`src/rtl/acc_pkg.sv`:
```
// Shared types and constants for the accumulator job controller.
// Holds the FSM encoding, datapath widths, int8 limits and the latched job config.
package acc_pkg;

    localparam int unsigned ACC_W = 16;
    localparam int unsigned LEN_W = 8;
    localparam int unsigned ST_W  = 3;

    localparam logic [7:0] INT8_MAX = 8'h7f;
    localparam logic [7:0] INT8_MIN = 8'h80;

    typedef enum logic [ST_W-1:0] {
        ST_IDLE = 3'd0,
        ST_CLR  = 3'd1,
        ST_LOAD = 3'd2,
        ST_ACC  = 3'd3,
        ST_RESP = 3'd4
    } acc_state_e;

    // Job parameters captured on the start handshake.
    typedef struct packed {
        logic             preload;
        logic [ACC_W-1:0] bias;
    } job_cfg_t;

endpackage

```
`src/rtl/acc_beat_cnt.sv`:
```
// Loadable down-counter tracking remaining input beats of a job.
// Saturates at zero; last_c flags the final outstanding beat.
module acc_beat_cnt
    import acc_pkg::*;
(
    input  logic             clk,
    input  logic             rst_n,
    input  logic             clr,
    input  logic             load,
    input  logic [LEN_W-1:0] load_val,
    input  logic             dec,
    output logic [LEN_W-1:0] count,
    output logic             last_c
);

    always_ff @(posedge clk or negedge rst_n) begin
        if (!rst_n) begin
            count <= '0;
        end else if (clr) begin
            count <= '0;
        end else if (load) begin
            count <= load_val;
        end else if (dec && (count != '0)) begin
            count <= count - LEN_W'(1);
        end
    end

    assign last_c = (count == LEN_W'(1));

endmodule

```
`src/rtl/acc_ctrl.sv`:
```
// Job controller sequencing clear/preload, beat accumulation and result hand-off
// for an external int16 accumulator with saturated int8 view.
module acc_ctrl
    import acc_pkg::*;
(
    input  logic             clk,
    input  logic             rst_n,
    input  logic             start_vld,
    output logic             start_rdy,
    input  logic [LEN_W-1:0] cfg_len,
    input  logic             cfg_preload,
    input  logic [ACC_W-1:0] bias_data,
    input  logic             in_vld,
    output logic             in_rdy,
    input  logic [ACC_W-1:0] in_data,
    input  logic             abort,
    output logic             acc_clr,
    output logic             load_vld,
    output logic             acc_vld,
    output logic [ACC_W-1:0] load_data,
    output logic [ACC_W-1:0] acc_data,
    input  logic [ACC_W-1:0] acc_q16,
    input  logic [7:0]       acc_q8,
    output logic             res_vld,
    input  logic             res_rdy,
    output logic [ACC_W-1:0] res_data16,
    output logic [7:0]       res_data8,
    output logic             busy
);

    acc_state_e       state_q, state_d;
    job_cfg_t         cfg_q;
    logic             cfg_we;
    logic             cnt_clr, cnt_load, cnt_dec;
    logic [LEN_W-1:0] cnt;
    logic             cnt_last;

    acc_beat_cnt u_beat_cnt (
        .clk      (clk),
        .rst_n    (rst_n),
        .clr      (cnt_clr),
        .load     (cnt_load),
        .load_val (cfg_len),
        .dec      (cnt_dec),
        .count    (cnt),
        .last_c   (cnt_last)
    );

    always_ff @(posedge clk or negedge rst_n) begin
        if (!rst_n) begin
            state_q <= ST_IDLE;
        end else begin
            state_q <= state_d;
        end
    end

    always_ff @(posedge clk or negedge rst_n) begin
        if (!rst_n) begin
            cfg_q <= '0;
        end else if (cfg_we) begin
            cfg_q <= '{preload: cfg_preload, bias: bias_data};
        end
    end

    // Next state and per-state accumulator commands; abort overrides everything.
    always_comb begin
        state_d   = state_q;
        start_rdy = 1'b0;
        in_rdy    = 1'b0;
        acc_clr   = 1'b0;
        load_vld  = 1'b0;
        acc_vld   = 1'b0;
        load_data = '0;
        acc_data  = '0;
        res_vld   = 1'b0;
        busy      = 1'b1;
        cfg_we    = 1'b0;
        cnt_clr   = 1'b0;
        cnt_load  = 1'b0;
        cnt_dec   = 1'b0;

        case (state_q)
            ST_IDLE: begin
                busy      = 1'b0;
                start_rdy = 1'b1;
                if (start_vld) begin
                    cfg_we   = 1'b1;
                    cnt_load = 1'b1;
                    state_d  = cfg_preload ? ST_LOAD : ST_CLR;
                end
            end
            ST_CLR: begin
                acc_clr = 1'b1;
                state_d = (cnt != '0) ? ST_ACC : ST_RESP;
            end
            ST_LOAD: begin
                load_vld  = 1'b1;
                load_data = cfg_q.bias;
                state_d   = (cnt != '0) ? ST_ACC : ST_RESP;
            end
            ST_ACC: begin
                in_rdy = 1'b1;
                if (in_vld) begin
                    acc_vld  = 1'b1;
                    acc_data = in_data;
                    cnt_dec  = 1'b1;
                    if (cnt_last) begin
                        state_d = ST_RESP;
                    end
                end
            end
            ST_RESP: begin
                res_vld = 1'b1;
                if (res_rdy) begin
                    state_d = ST_IDLE;
                end
            end
            default: begin
                state_d = ST_IDLE;
            end
        endcase

        if (abort && (state_q != ST_IDLE)) begin
            acc_clr   = 1'b1;
            load_vld  = 1'b0;
            acc_vld   = 1'b0;
            load_data = '0;
            acc_data  = '0;
            res_vld   = 1'b0;
            in_rdy    = 1'b0;
            cnt_dec   = 1'b0;
            cnt_clr   = 1'b1;
            state_d   = ST_IDLE;
        end
    end

    assign res_data16 = acc_q16;
    assign res_data8  = acc_q8;

endmodule

```
`config.mk`:
```
export PLATFORM = ihp-sg13g2
export DESIGN_NAME = acc_ctrl
export DESIGN_NICKNAME = d
export VERILOG_FILES = /design/src/rtl/acc_pkg.sv /design/src/rtl/acc_beat_cnt.sv /design/src/rtl/acc_ctrl.sv
export SDC_FILE = /design/constraint.sdc
export NUM_CORES = 1
export LEC_CHECK = 0
export BUFFER_PORTS_ARGS = -buffer_cell sg13g2_buf_2
export CAP_MARGIN = 20
export CELL_PAD_IN_SITES_DETAIL_PLACEMENT = 0
export CELL_PAD_IN_SITES_GLOBAL_PLACEMENT = 2
export CORE_ASPECT_RATIO = 2
export CORE_MARGIN = 24
export CORE_UTILIZATION = 26
export CTS_CLUSTER_DIAMETER = 120
export CTS_CLUSTER_SIZE = 6
export DETAILED_ROUTE_END_ITERATION = 16
export MAX_ROUTING_LAYER = Metal4
export PLACE_DENSITY = 0.92
export SYNTH_ARGS = -nofsm -noshare
export SYNTH_HDL_FRONTEND = slang
export SYNTH_SLANG_ARGS = --single-unit
```
`constraint.sdc`:
```
create_clock -name clk -period 1.9 [get_ports clk]
set_clock_uncertainty 0.2 [all_clocks]
set_input_delay 0.285 -clock clk [delete_from_list [all_inputs] [get_ports clk]]
set_output_delay 0.285 -clock clk [all_outputs]
set_load 0.01 [all_outputs]
```
After elaboration in Yosys (flattened, before gate mapping)
Index checks and enable logic that the tools add are counted.
- bits in registers: 27
- output and inout port bits: 63
- input bits: 71
- add/sub/neg operators: 1
- reduce and logical (&&, ||, !) cells: 8
- eq/ne operators: 9
- muxes and demuxes: 32
- operators by type and width (cell ; number):
    2-to-1 mux 16 bit ; 5
    2-to-1 mux 8 bit ; 3
    2-to-1 mux 3 bit ; 6
    2-to-1 mux 1 bit ; 16
    != test 3 bit, second input constant ; 4
    one-hot mux 3 bit (4 select lines) ; 1
    == test 8 x 1 -> 1 bit, second input constant ; 1
    nonzero test 8 bit ; 1
    subtractor 8 x 1 -> 8 bit, second input constant ; 1
    == test 3 x 2 -> 1 bit, second input constant ; 2
    nonzero test 3 bit ; 2
    AND reduction 4 bit ; 1
    == test 3 x 1 -> 1 bit, second input constant ; 1
    == test 3 bit, second input constant ; 1
    logical NOT 3 bit ; 1
    logical AND 1 bit ; 2
    2-to-1 mux 2 bit ; 1
    OR reduction 2 bit ; 1

Depth between registers and ports, before layout
Gate-level depths: netlist (run 1).
- depth after elaboration: 7
- gate-level depth with buffers: 8
- depth with buffers taken out: 5

Cells and area by module
Synthesis (run 1) repeated with hierarchy kept, for this count alone.
- cell total of the unflattened synthesis: 202
- area total of the unflattened synthesis: 3191.5 µm²
- modules (own cells, without submodules) (module ; instances ; area each (µm²) ; cells an instance):
    acc_ctrl ; 1 ; 2258.9 ; 136
    acc_beat_cnt ; 1 ; 932.6 ; 66

Least setup slack after synthesis (run 1)
No wires, ideal clock.
- path kind: in2out
- from: input abort
- to: output load_data[10]
- path slack: 0.546 ns
- data arrival time: 0.869 ns
- data required time: 1.415 ns
- stages: 4
- cells stage by stage: nand2b_1 nor3_2 buf_2 and2_1
- cells in the longest elaborated chain, start to end: 2
- RTL lines (what ; line ; source):
    start: declaration ; acc_ctrl.sv:16 ; input logic abort,
    logical AND 1 bit ; acc_ctrl.sv:123 ; if (abort && (state_q != ST_IDLE)) begin
    2-to-1 mux 16 bit ; acc_ctrl.sv:123 ;
    end: declaration ; acc_ctrl.sv:20 ; output logic [ACC_W-1:0] load_data,
No other way between the ends.

Worst setup path in the final report (run 1)
- from: register state_q[1]
- to: output load_data[3]
- cells in the longest elaborated chain, start to end: 3
- elaborated cells on any way between the ends: 5
- classes of those cells: eq/ne: 1; mux: 2; reduce/logical: 2
- RTL lines (what ; line ; source):
    start: declaration ; acc_ctrl.sv:31 ; acc_state_e state_q, state_d;
    start signal: assignment ; acc_ctrl.sv:53 ; state_q <= state_d;
    == test 3 x 2 -> 1 bit or nonzero test 3 bit (tied branches) ; acc_ctrl.sv:82, acc_ctrl.sv:123 ;
    2-to-1 mux 16 bit or logical AND 1 bit (tied branches) ; acc_ctrl.sv:82, acc_ctrl.sv:123 ;
    2-to-1 mux 16 bit * ; acc_ctrl.sv:123 ;
Mark *: on every way between the ends. The rest lies on a longest branch, timed or not.

==> results.toml, run 1 <==
[outcome]
outcome = "finished, final reports clean"

[flow_run]
max_cap_violations = 0

[synthesis]
ys_seq_elements = 27
synth_area_per_cell_um2 = 15.9
synth_top_flop_cell = "dfrbpq_1"
syn_nets = 263
synth_comb_area_leader = "simple AND/OR/NAND/NOR gates"
ys_top_cells_by_count = "33 x and2_1, 27 x dfrbpq_1, 25 x buf_1, 17 x mux2_1, 16 x nand2_1"
yosysSeqAreaShare_pct = 43.3
synth.largest_area_cell = "dfrbpq_1"
yosys.area_share.xor_xnor_pct = 0
syn_inst = 192
synth-compound-area-share_pct = 5.41
ys_top_cells_by_area = "dfrbpq_1 43%, mux2_1 10%, and2_1 9.8%, buf_1 5.9%, nand2_1 3.8%"
synth_warnings = 1
synthSimpleGateAreaFrac_pct = 29.3
synthMuxAreaShare_pct = 10.1
synth_most_common_cell = "and2_1"
ys_types = 30
netlist_area_mm2 = 0.00305
synth_top_cell_area_share_pct = 43.3

[die]
start_util_pct = 27.1
die_y_um = 201
die_x_um = 125
ioPinCount = 134
taps = 0
die_area_mm2 = 0.0251
row_count = 39
core_mm2 = 0.0113

[clock_tree]
clk_latency_ns = 0.14
root_buffer = "buf_8"
postCtsSetupBuffers = 0
cts_resized = 0
hold_buffers = 0
clockBufferDepth = 2
ctsHtreeMaxLevel = 2
clock_sinks = 27
clk_pin_slew_ns = 0.03
cts_tree = "done"
cts_buffers = 5

[sta]
fin_ws_ns = 0.226
drv_slew = 0
timing.hold.ws_ns = 0.113
fin_crit_sh_pct = 88.1
fmax_mhz = 597
period_needed_ns = 1.67
relSlewSlack_pct = 85.5
setup-tns-final_ns = 0
rsz0062_at_grt = "no"
finalHoldViolations = 0
finalSetupViolations = 0
drv_fanout = 0
tightest_slew_ns = 0.362

[hold_path]
min_path_cells = 1
worstHoldPathType = "flip-flop to flip-flop"

[setup_path]
path_class = "flip-flop to output pin"
rr_worst_depth = 6
worstPathMaxFanout = 8
critPathArrivalTime_ns = 1.19
cp.required_ns = 1.41
startpoint_type = "flip-flop"
end_kind = "output pin"

[layout]
fin_nets = 337
nFillCells = 777
antenna_cells = 0
area_growth_pct = 23.9
drive_gt1_share_pct = 37.4

[placed_design]
gp_congestion = 0.679
io_buffer_count = 85
dp_hpwl_um = 6920
place_ws_ns = 0.241

[power]
ir_worst_vdd_mv = 5.91
pwr-share-comb_pct = 33.3
p_clk_share_pct = 13.9
powerDensity_mw_per_mm2 = 631
p_leak_nw = 484
sw_frac_of_total_pct = 26.9
p_sw_w = 0.000642
internal-power_w = 0.00174
seqPwrFrac_pct = 52.9

[grt]
grt_max_degree = 9
grt_pass1_wl_um = 11900
overflow = 0
grt_pass1_vias = 1582
grt_usage_pct = 6.22
antenna_found_initial = 0

[detailed_routing]
drc = 0
drtIter0Drc = 75
dr.pass1.iters = 4
vias = 1477
viasPerCell = 5.57
ant_nets = 0
wl_per_cell_um = 30.2
wirelength_um = 8010
area by class of cell:
class	instances	area, um^2	area share [%]
inverters	6	38.1	1.01
repair buffers	100	929	24.6
flip-flops and latches	27	1320	35.0
multi-input cells	126	1370	36.2
clock buffers	5	118	3.12
clock inverters	1	5.44	0.144
per-stage QoR:
step | total power, W | util (%) | std cells | cell area, um^2
finish | 0.00238 | 33.6 | 265 | 3780
global route | 0.00253 | 33.6 | 265 | 3780
CTS | 0.00241 | 33.6 | 265 | 3780
detailed placement | 0.00207 | 32.5 | 259 | 3660
global placement | 0.00205 | 32.5 | 259 | 3660
floorplan | 0.00182 | - | 192 | 3050
worst max-delay path, stage by stage (launching register included):
cell      delay [ns]
dfrbpq_1        0.26
nand2b_1        0.18
nor3_2          0.19
buf_1           0.21
and2_1          0.13
buf_2           0.08
registers in the layout (all words and copies together) (netlist names):
name and flops:
u_beat_cnt.count 8, cfg_q 16, state_q 3
cell usage in the layout, fill, tap and decap left out, drive strengths merged:
cell type  Yosys  routed
nand2         16      16
nand4          4       4
o21ai          8       8
and3           1       1
nand2b         2       2
mux2          17      17
and4           1       1
a221oi         3       3
nor2b          5       5
or3            2       2
a21oi          3       3
nand3b         2       2
buf           33     105
a22oi          2       2
nor2           4       4
dfrbpq        27      27
nor3           5       5
inv            6       7
and2          33      33
nor4           3       3
or4            2       2
or2            3       3
nand3         10      10
power by group through the flow:
stage / Sequential [W] / Combinational, W / Clock [W]
after global routing: 0.00129 / 0.000884 / 0.000356
final: 0.00126 / 0.000793 / 0.000331
after CTS: 0.00126 / 0.000810 / 0.000339
after global placement: 0.00126 / 0.000790 / 0
after detailed placement: 0.00127 / 0.000802 / 0
after floorplan: 0.00123 / 0.000593 / 0
logic make-up after synthesis:
| family | after synthesis |
|---|---|
| simple gates | 93 |
| mux | 17 |
| buf+inv | 39 |
| compound gates | 16 |
| flops | 27 |
metal layers:
| metal | wire (um) | global-route usage (%) | up-vias |
|---|---|---|---|
| Metal3 | 3400 | 6.46 | 13 |
| Metal1 | - | - | 799 |
| Metal2 | 4560 | 12.0 | 665 |
| Metal5 | 0 | - | - |
| Metal4 | 47 | 0.0945 | 0 |
final timing paths:
kind                                   startpoint                              end  slack, ns
min in group asynchronous                   rst_n             cfg_q[8]$_DFFE_PN0P_       0.15
max in group asynchronous                   rst_n           state_q[0]$_DFFE_PN0P_       0.89
min                         cfg_q[14]$_DFFE_PN0P_            cfg_q[14]$_DFFE_PN0P_       0.11
min reg2reg                 cfg_q[14]$_DFFE_PN0P_            cfg_q[14]$_DFFE_PN0P_       0.11
max                        state_q[1]$_DFFE_PN0P_                     load_data[3]       0.23
max reg2reg                state_q[0]$_DFFE_PN0P_  u_beat_cnt.count[0]$_DFFE_PN0P_       0.38
Power figures use the tool's default switching activity.
==> run 2: changes to the inputs <==
--- a/config.mk
+++ b/config.mk
@@ -5,18 +5,18 @@
 export SDC_FILE = /design/constraint.sdc
 export NUM_CORES = 1
 export LEC_CHECK = 0
-export BUFFER_PORTS_ARGS = -buffer_cell sg13g2_buf_2
 export CAP_MARGIN = 20
 export CELL_PAD_IN_SITES_DETAIL_PLACEMENT = 0
 export CELL_PAD_IN_SITES_GLOBAL_PLACEMENT = 2
 export CORE_ASPECT_RATIO = 2
 export CORE_MARGIN = 24
-export CORE_UTILIZATION = 26
+export CORE_UTILIZATION = 35
 export CTS_CLUSTER_DIAMETER = 120
 export CTS_CLUSTER_SIZE = 6
 export DETAILED_ROUTE_END_ITERATION = 16
+export DONT_BUFFER_PORTS = 1
 export MAX_ROUTING_LAYER = Metal4
-export PLACE_DENSITY = 0.92
+export PLACE_DENSITY = 0.87
 export SYNTH_ARGS = -nofsm -noshare
 export SYNTH_HDL_FRONTEND = slang
 export SYNTH_SLANG_ARGS = --single-unit
==> run 2 against run 1 <==
Against the previous run: power decreased by 11%; the flow now finishes with violations (max-fanout violations); via count fell by 19%; cell count down 30%; clock power is 33% lower; global-route usage increased by 0.31 points; flip-flop and latch count unchanged; critical path depth fell by 1; design area decreased by 19%; combinational power fell by 19%; utilization increased by 2.5 points; die area decreased by 18%.
==> results.toml, run 2 (synthesized netlist as in run 1, its figures left out) <==
[layout]
reg_top3 = "cfg_q x16, u_beat_cnt.count x8, state_q x3"
final_area_mm2 = 0.00305
multi_input_area_mm2 = 0.00137
final_util_pct = 36.1
layout_commonest_cell = "and2_1"
seqCellArea_mm2 = 0.00132
antenna_cells = 0
largest_reg_flops = 16
nFillCells = 564
max_flop_register = "cfg_q"
drive_gt1_share_pct = 5.91
area_growth_pct = -0.0593
layout_common_cells = "33 x and2_1, 27 x dfrbpq_1, 17 x mux2_1"
fin_nets = 258

[setup_path]
cp.required_ns = 1.41
path_class = "flip-flop to output pin"
rrSetupSlack_ns = 0.38
critPathArrivalTime_ns = 1.22
worstPathMaxFanout = 7
r2r_start = "state_q[0]$_DFFE_PN0P_"
rr_worst_depth = 5
startpoint_type = "flip-flop"
rr_endpoint = "cfg_q[8]$_DFFE_PN0P_"
end_kind = "output pin"

[sta]
fmax_mhz = 585
finalSetupViolations = 0
relSlewSlack_pct = 74.3
drv_fanout = 1
fin_crit_sh_pct = 90.0
setup-tns-final_ns = 0
rsz0062_at_grt = "no"
period_needed_ns = 1.71
drv_slew = 0
finalHoldViolations = 0
tightest_slew_ns = 0.644

[clock_tree]
clk_latency_ns = 0.20
cts_tree = "done"
root_buffer = "buf_4"
cts_buffers = 5
ctsHtreeMaxLevel = 2
clock_sinks = 27
clk_pin_slew_ns = 0.05
clockBufferDepth = 2
postCtsSetupBuffers = 0

[detailed_routing]
wl_per_cell_um = 37.7
ant_nets = 0
dr.pass1.iters = 4
viasPerCell = 6.41
drc = 0
drtIter0Drc = 46
vias = 1193
wirelength_um = 7010

[placed_design]
placed_area_mm2 = 0.00281
dp_hpwl_um = 5890
io_buffer_count = 0
gp_congestion = 0.741

[die]
row_count = 34
core_mm2 = 0.00845
die_area_mm2 = 0.0205
start_util_pct = 36.1
die_y_um = 180
die_x_um = 114
taps = 0
ioPinCount = 134

[grt]
grt_pass1_vias = 1269
overflow = 0
grt_pass1_wl_um = 9980
antenna_found_initial = 0
grt_max_degree = 24
grt_usage_pct = 6.53

[hold_path]
worstHoldPathType = "input port to flip-flop"
hold_end = "u_beat_cnt.count[6]$_DFFE_PN0P_"
min_path_cells = 2
hold_start = "cfg_len[6]"

[power]
powerDensity_mw_per_mm2 = 692
p_leak_nw = 348
ir_worst_vdd_mv = 2.81
total_power_w = 0.00211

[flow_run]
max_cap_violations = 0

[outcome]
outcome = "complete, but fails checks"
violations = "max-fanout violations"
-- run 2: cell count changes in the layout (fill, tap and decap cells not counted) --
cell	delta
buf_4	+5
buf_2	-85
buf_8	-8
buf_1	-1
dlygate4sd3_1	+10
-- run 2: layout make-up --
type	instances	share of cell area, %
Clock buffer	5	2.38
Inverter	6	1.25
Multi-Input combinational cell	126	44.9
Timing Repair Buffer	21	7.97
Sequential cell	27	43.4
Clock inverter	1	0.178
-- run 2: worst max-delay path, stage by stage, from the launching register on --
cell and delay, ns:
dfrbpq_1 0.25, nand2b_1 0.17, nor3_2 0.23, buf_1 0.21
and2_1 0.16
-- run 2: how the worst max path moves through the flow --
stage | slack, ns | startpoint | to
after floorplan | 0.55 | abort | load_data[10]
after global routing | 0.03 | state_q[1]$_DFFE_PN0P_ | acc_data[11]
after global placement | 0.33 | abort | load_data[0]
after detailed placement | 0.34 | abort | acc_data[11]
after CTS | 0.15 | state_q[1]$_DFFE_PN0P_ | acc_data[11]
final | 0.19 | state_q[1]$_DFFE_PN0P_ | acc_data[11]
-- run 2: where the power goes --
group | total, W | switching [W] | internal (W)
clock network | 0.000222 | 0.000123 | 0.0000991
logic | 0.000641 | 0.000337 | 0.000304
registers | 0.00125 | 0.000120 | 0.00113
total | 0.00211 | 0.000580 | 0.00153
-- run 2: layer usage --
metal	track usage, %	up-vias	part of all wire, %	routed length (um)
Metal4	0.0446	0	1.8	125
Metal1	-	639	-	-
Metal5	-	-	0	0
Metal3	6.45	18	40	2820
Metal2	13.1	536	58	4060
-- run 2: repair_timing --
item,in CTS,in global routing
gates resized for setup,0,0
hold buffers,3,7
hold endpoints to repair,7,28
-- run 2: per-stage QoR --
| step | std cells | hold slack [ns] | setup WS, ns |
|---|---|---|---|
| finish | 186 | 0.00447 | 0.191 |
| global route | 186 | 0.0000676 | 0.0342 |
| CTS | 179 | 0.00172 | 0.154 |
| detailed placement | 170 | 0.109 | 0.338 |
| global placement | 170 | 0.107 | 0.335 |
| floorplan | 192 | 0.0909 | 0.546 |
==> run 3: changes to the inputs <==
--- a/config.mk
+++ b/config.mk
@@ -10,13 +10,13 @@
 export CELL_PAD_IN_SITES_GLOBAL_PLACEMENT = 2
 export CORE_ASPECT_RATIO = 2
 export CORE_MARGIN = 24
-export CORE_UTILIZATION = 35
+export CORE_UTILIZATION = 38
 export CTS_CLUSTER_DIAMETER = 120
 export CTS_CLUSTER_SIZE = 6
 export DETAILED_ROUTE_END_ITERATION = 16
 export DONT_BUFFER_PORTS = 1
 export MAX_ROUTING_LAYER = Metal4
-export PLACE_DENSITY = 0.87
+export PLACE_DENSITY = 0.93
 export SYNTH_ARGS = -nofsm -noshare
 export SYNTH_HDL_FRONTEND = slang
 export SYNTH_SLANG_ARGS = --single-unit
==> run 3 against run 2 <==
Against the previous run: the run still ends with max-fanout violations unresolved; design area up 0.24%; clock power down 2%; flip-flop and latch count unchanged; maximum frequency increased by 0.41%; routed wire length rose by 1.9%; utilization up 3.8 points.
==> results.toml, run 3 (synthesized netlist as in run 1, its figures left out) <==
[die]
start_util_pct = 39.8
core_mm2 = 0.00766
taps = 0
die_area_mm2 = 0.0195
ioPinCount = 134
die_y_um = 175
die_x_um = 111
row_count = 32

[clock_tree]
hold_buffers = 4
cts_tree = "done"
cts_resized = 0
postCtsSetupBuffers = 0
clockBufferDepth = 2
clk_pin_slew_ns = 0.05
clk_latency_ns = 0.19
root_buffer = "buf_4"
cts_buffers = 5
clock_sinks = 27
ctsHtreeMaxLevel = 2

[outcome]
violations = "max-fanout violations"
outcome = "complete, but fails checks"

[layout]
nFillCells = 502
seqCellArea_mm2 = 0.00132
drive_gt1_share_pct = 5.88
largest_reg_flops = 16
layout_common_cells = "33 x and2_1, 27 x dfrbpq_1, 17 x mux2_1"
area_growth_pct = 0.178
max_flop_register = "cfg_q"
multi_input_area_mm2 = 0.00137
reg_top3 = "cfg_q x16, u_beat_cnt.count x8, state_q x3"
final_area_mm2 = 0.00306
layout_commonest_cell = "and2_1"
fin_nets = 259
antenna_cells = 0

[detailed_routing]
viasPerCell = 6.39
vias = 1195
wl_per_cell_um = 38.2
ant_nets = 0
wirelength_um = 7140
drc = 0
drtIter0Drc = 34
dr.pass1.iters = 4

[setup_path]
r2r_start = "state_q[0]$_DFFE_PN0P_"
end_kind = "output pin"
worstPathMaxFanout = 8
cp.required_ns = 1.41
critPathArrivalTime_ns = 1.22
startpoint_type = "flip-flop"
path_class = "flip-flop to output pin"
cp-startpoint = "state_q[1]$_DFFE_PN0P_"

[sta]
timing.hold.ws_ns = 0.00443
drv_fanout = 1
relSlewSlack_pct = 84.3
tightest_slew_ns = 0.393
drv_slew = 0
fmax_mhz = 587
finalSetupViolations = 0
fin_crit_sh_pct = 89.6
finalHoldViolations = 0
rsz0062_at_grt = "no"
setup-tns-final_ns = 0
period_needed_ns = 1.70

[power]
seqPwrFrac_pct = 59.1
p_leak_nw = 295
internal-power_w = 0.00153
pwr-share-comb_pct = 30.6
p_clk_share_pct = 10.3
ir_worst_vdd_mv = 2.94
sw_frac_of_total_pct = 27.3
powerDensity_mw_per_mm2 = 691
p_sw_w = 0.000577

[flow_run]
max_cap_violations = 0

[grt]
overflow = 0
grt_usage_pct = 6.90
grt_pass1_wl_um = 10000
antenna_found_initial = 0
grt_max_degree = 20
grt_pass1_vias = 1255

[placed_design]
gp_congestion = 0.753
placed_area_mm2 = 0.00282
io_buffer_count = 0
dp_hpwl_um = 5820

[hold_path]
hold_start = "cfg_preload"
worstHoldPathType = "input port to flip-flop"
==> run 3: changes by cell type in the layout (fill, tap and decap cells not counted) <==
cell   delta
buf_1     +1
==> run 3: routing by layer <==
| metal | wire length [um] | vias up | GRT usage (%) | share of wire, % |
|---|---|---|---|---|
| Metal5 | 0 | - | - | 0 |
| Metal4 | 116 | 0 | 0.0967 | 1.6 |
| Metal3 | 2740 | 20 | 6.51 | 38 |
| Metal2 | 4290 | 534 | 14.2 | 60 |
| Metal1 | - | 641 | - | - |
==> run 3: power by group through the flow <==
stage	Sequential, W	Clock [W]	Combinational (W)
final	0.00125	0.000217	0.000646
after global routing	0.00127	0.000245	0.000725
after CTS	0.00125	0.000224	0.000649
after detailed placement	0.00126	0	0.000638
after global placement	0.00126	0	0.000621
after floorplan	0.00123	0	0.000593
==> run 3: layout make-up <==
type / count / area share (%)
multi-input cells: 126 / 44.7
clock inverters: 1 / 0.178
inverters: 6 / 1.25
flip-flops and latches: 27 / 43.3
repair buffers: 22 / 8.19
clock buffers: 5 / 2.37
==> run 3: path summary, 6_finish.rpt <==
check,depth (start not counted),end,slack (ns)
worst max-delay path,4,load_data[0],0.20
worst min-delay path,2,state_q[1]$_DFFE_PN0P_,0.004
worst max register to register,5,cfg_q[3]$_DFFE_PN0P_,0.40
worst min register to register,1,cfg_q[14]$_DFFE_PN0P_,0.12
max in group asynchronous,1,cfg_q[8]$_DFFE_PN0P_,0.83
min in group asynchronous,1,u_beat_cnt.count[4]$_DFFE_PN0P_,0.43
==> run 3: worst max-delay path, stage by stage (launching register included) <==
cell      delay [ns]
dfrbpq_1        0.25
nand2b_1        0.17
nor3_2          0.23
buf_1           0.21
and2_1          0.16
==> run 3: stage by stage <==
stage               power, W  setup slack, ns  util (%)  std cells
CTS                  0.00213            0.136      38.6        181
global route         0.00224           0.0469      39.9        187
global placement     0.00188            0.348      36.7        171
detailed placement   0.00190            0.325      36.7        171
floorplan            0.00182            0.546         -        192
finish               0.00211            0.198      39.9        187
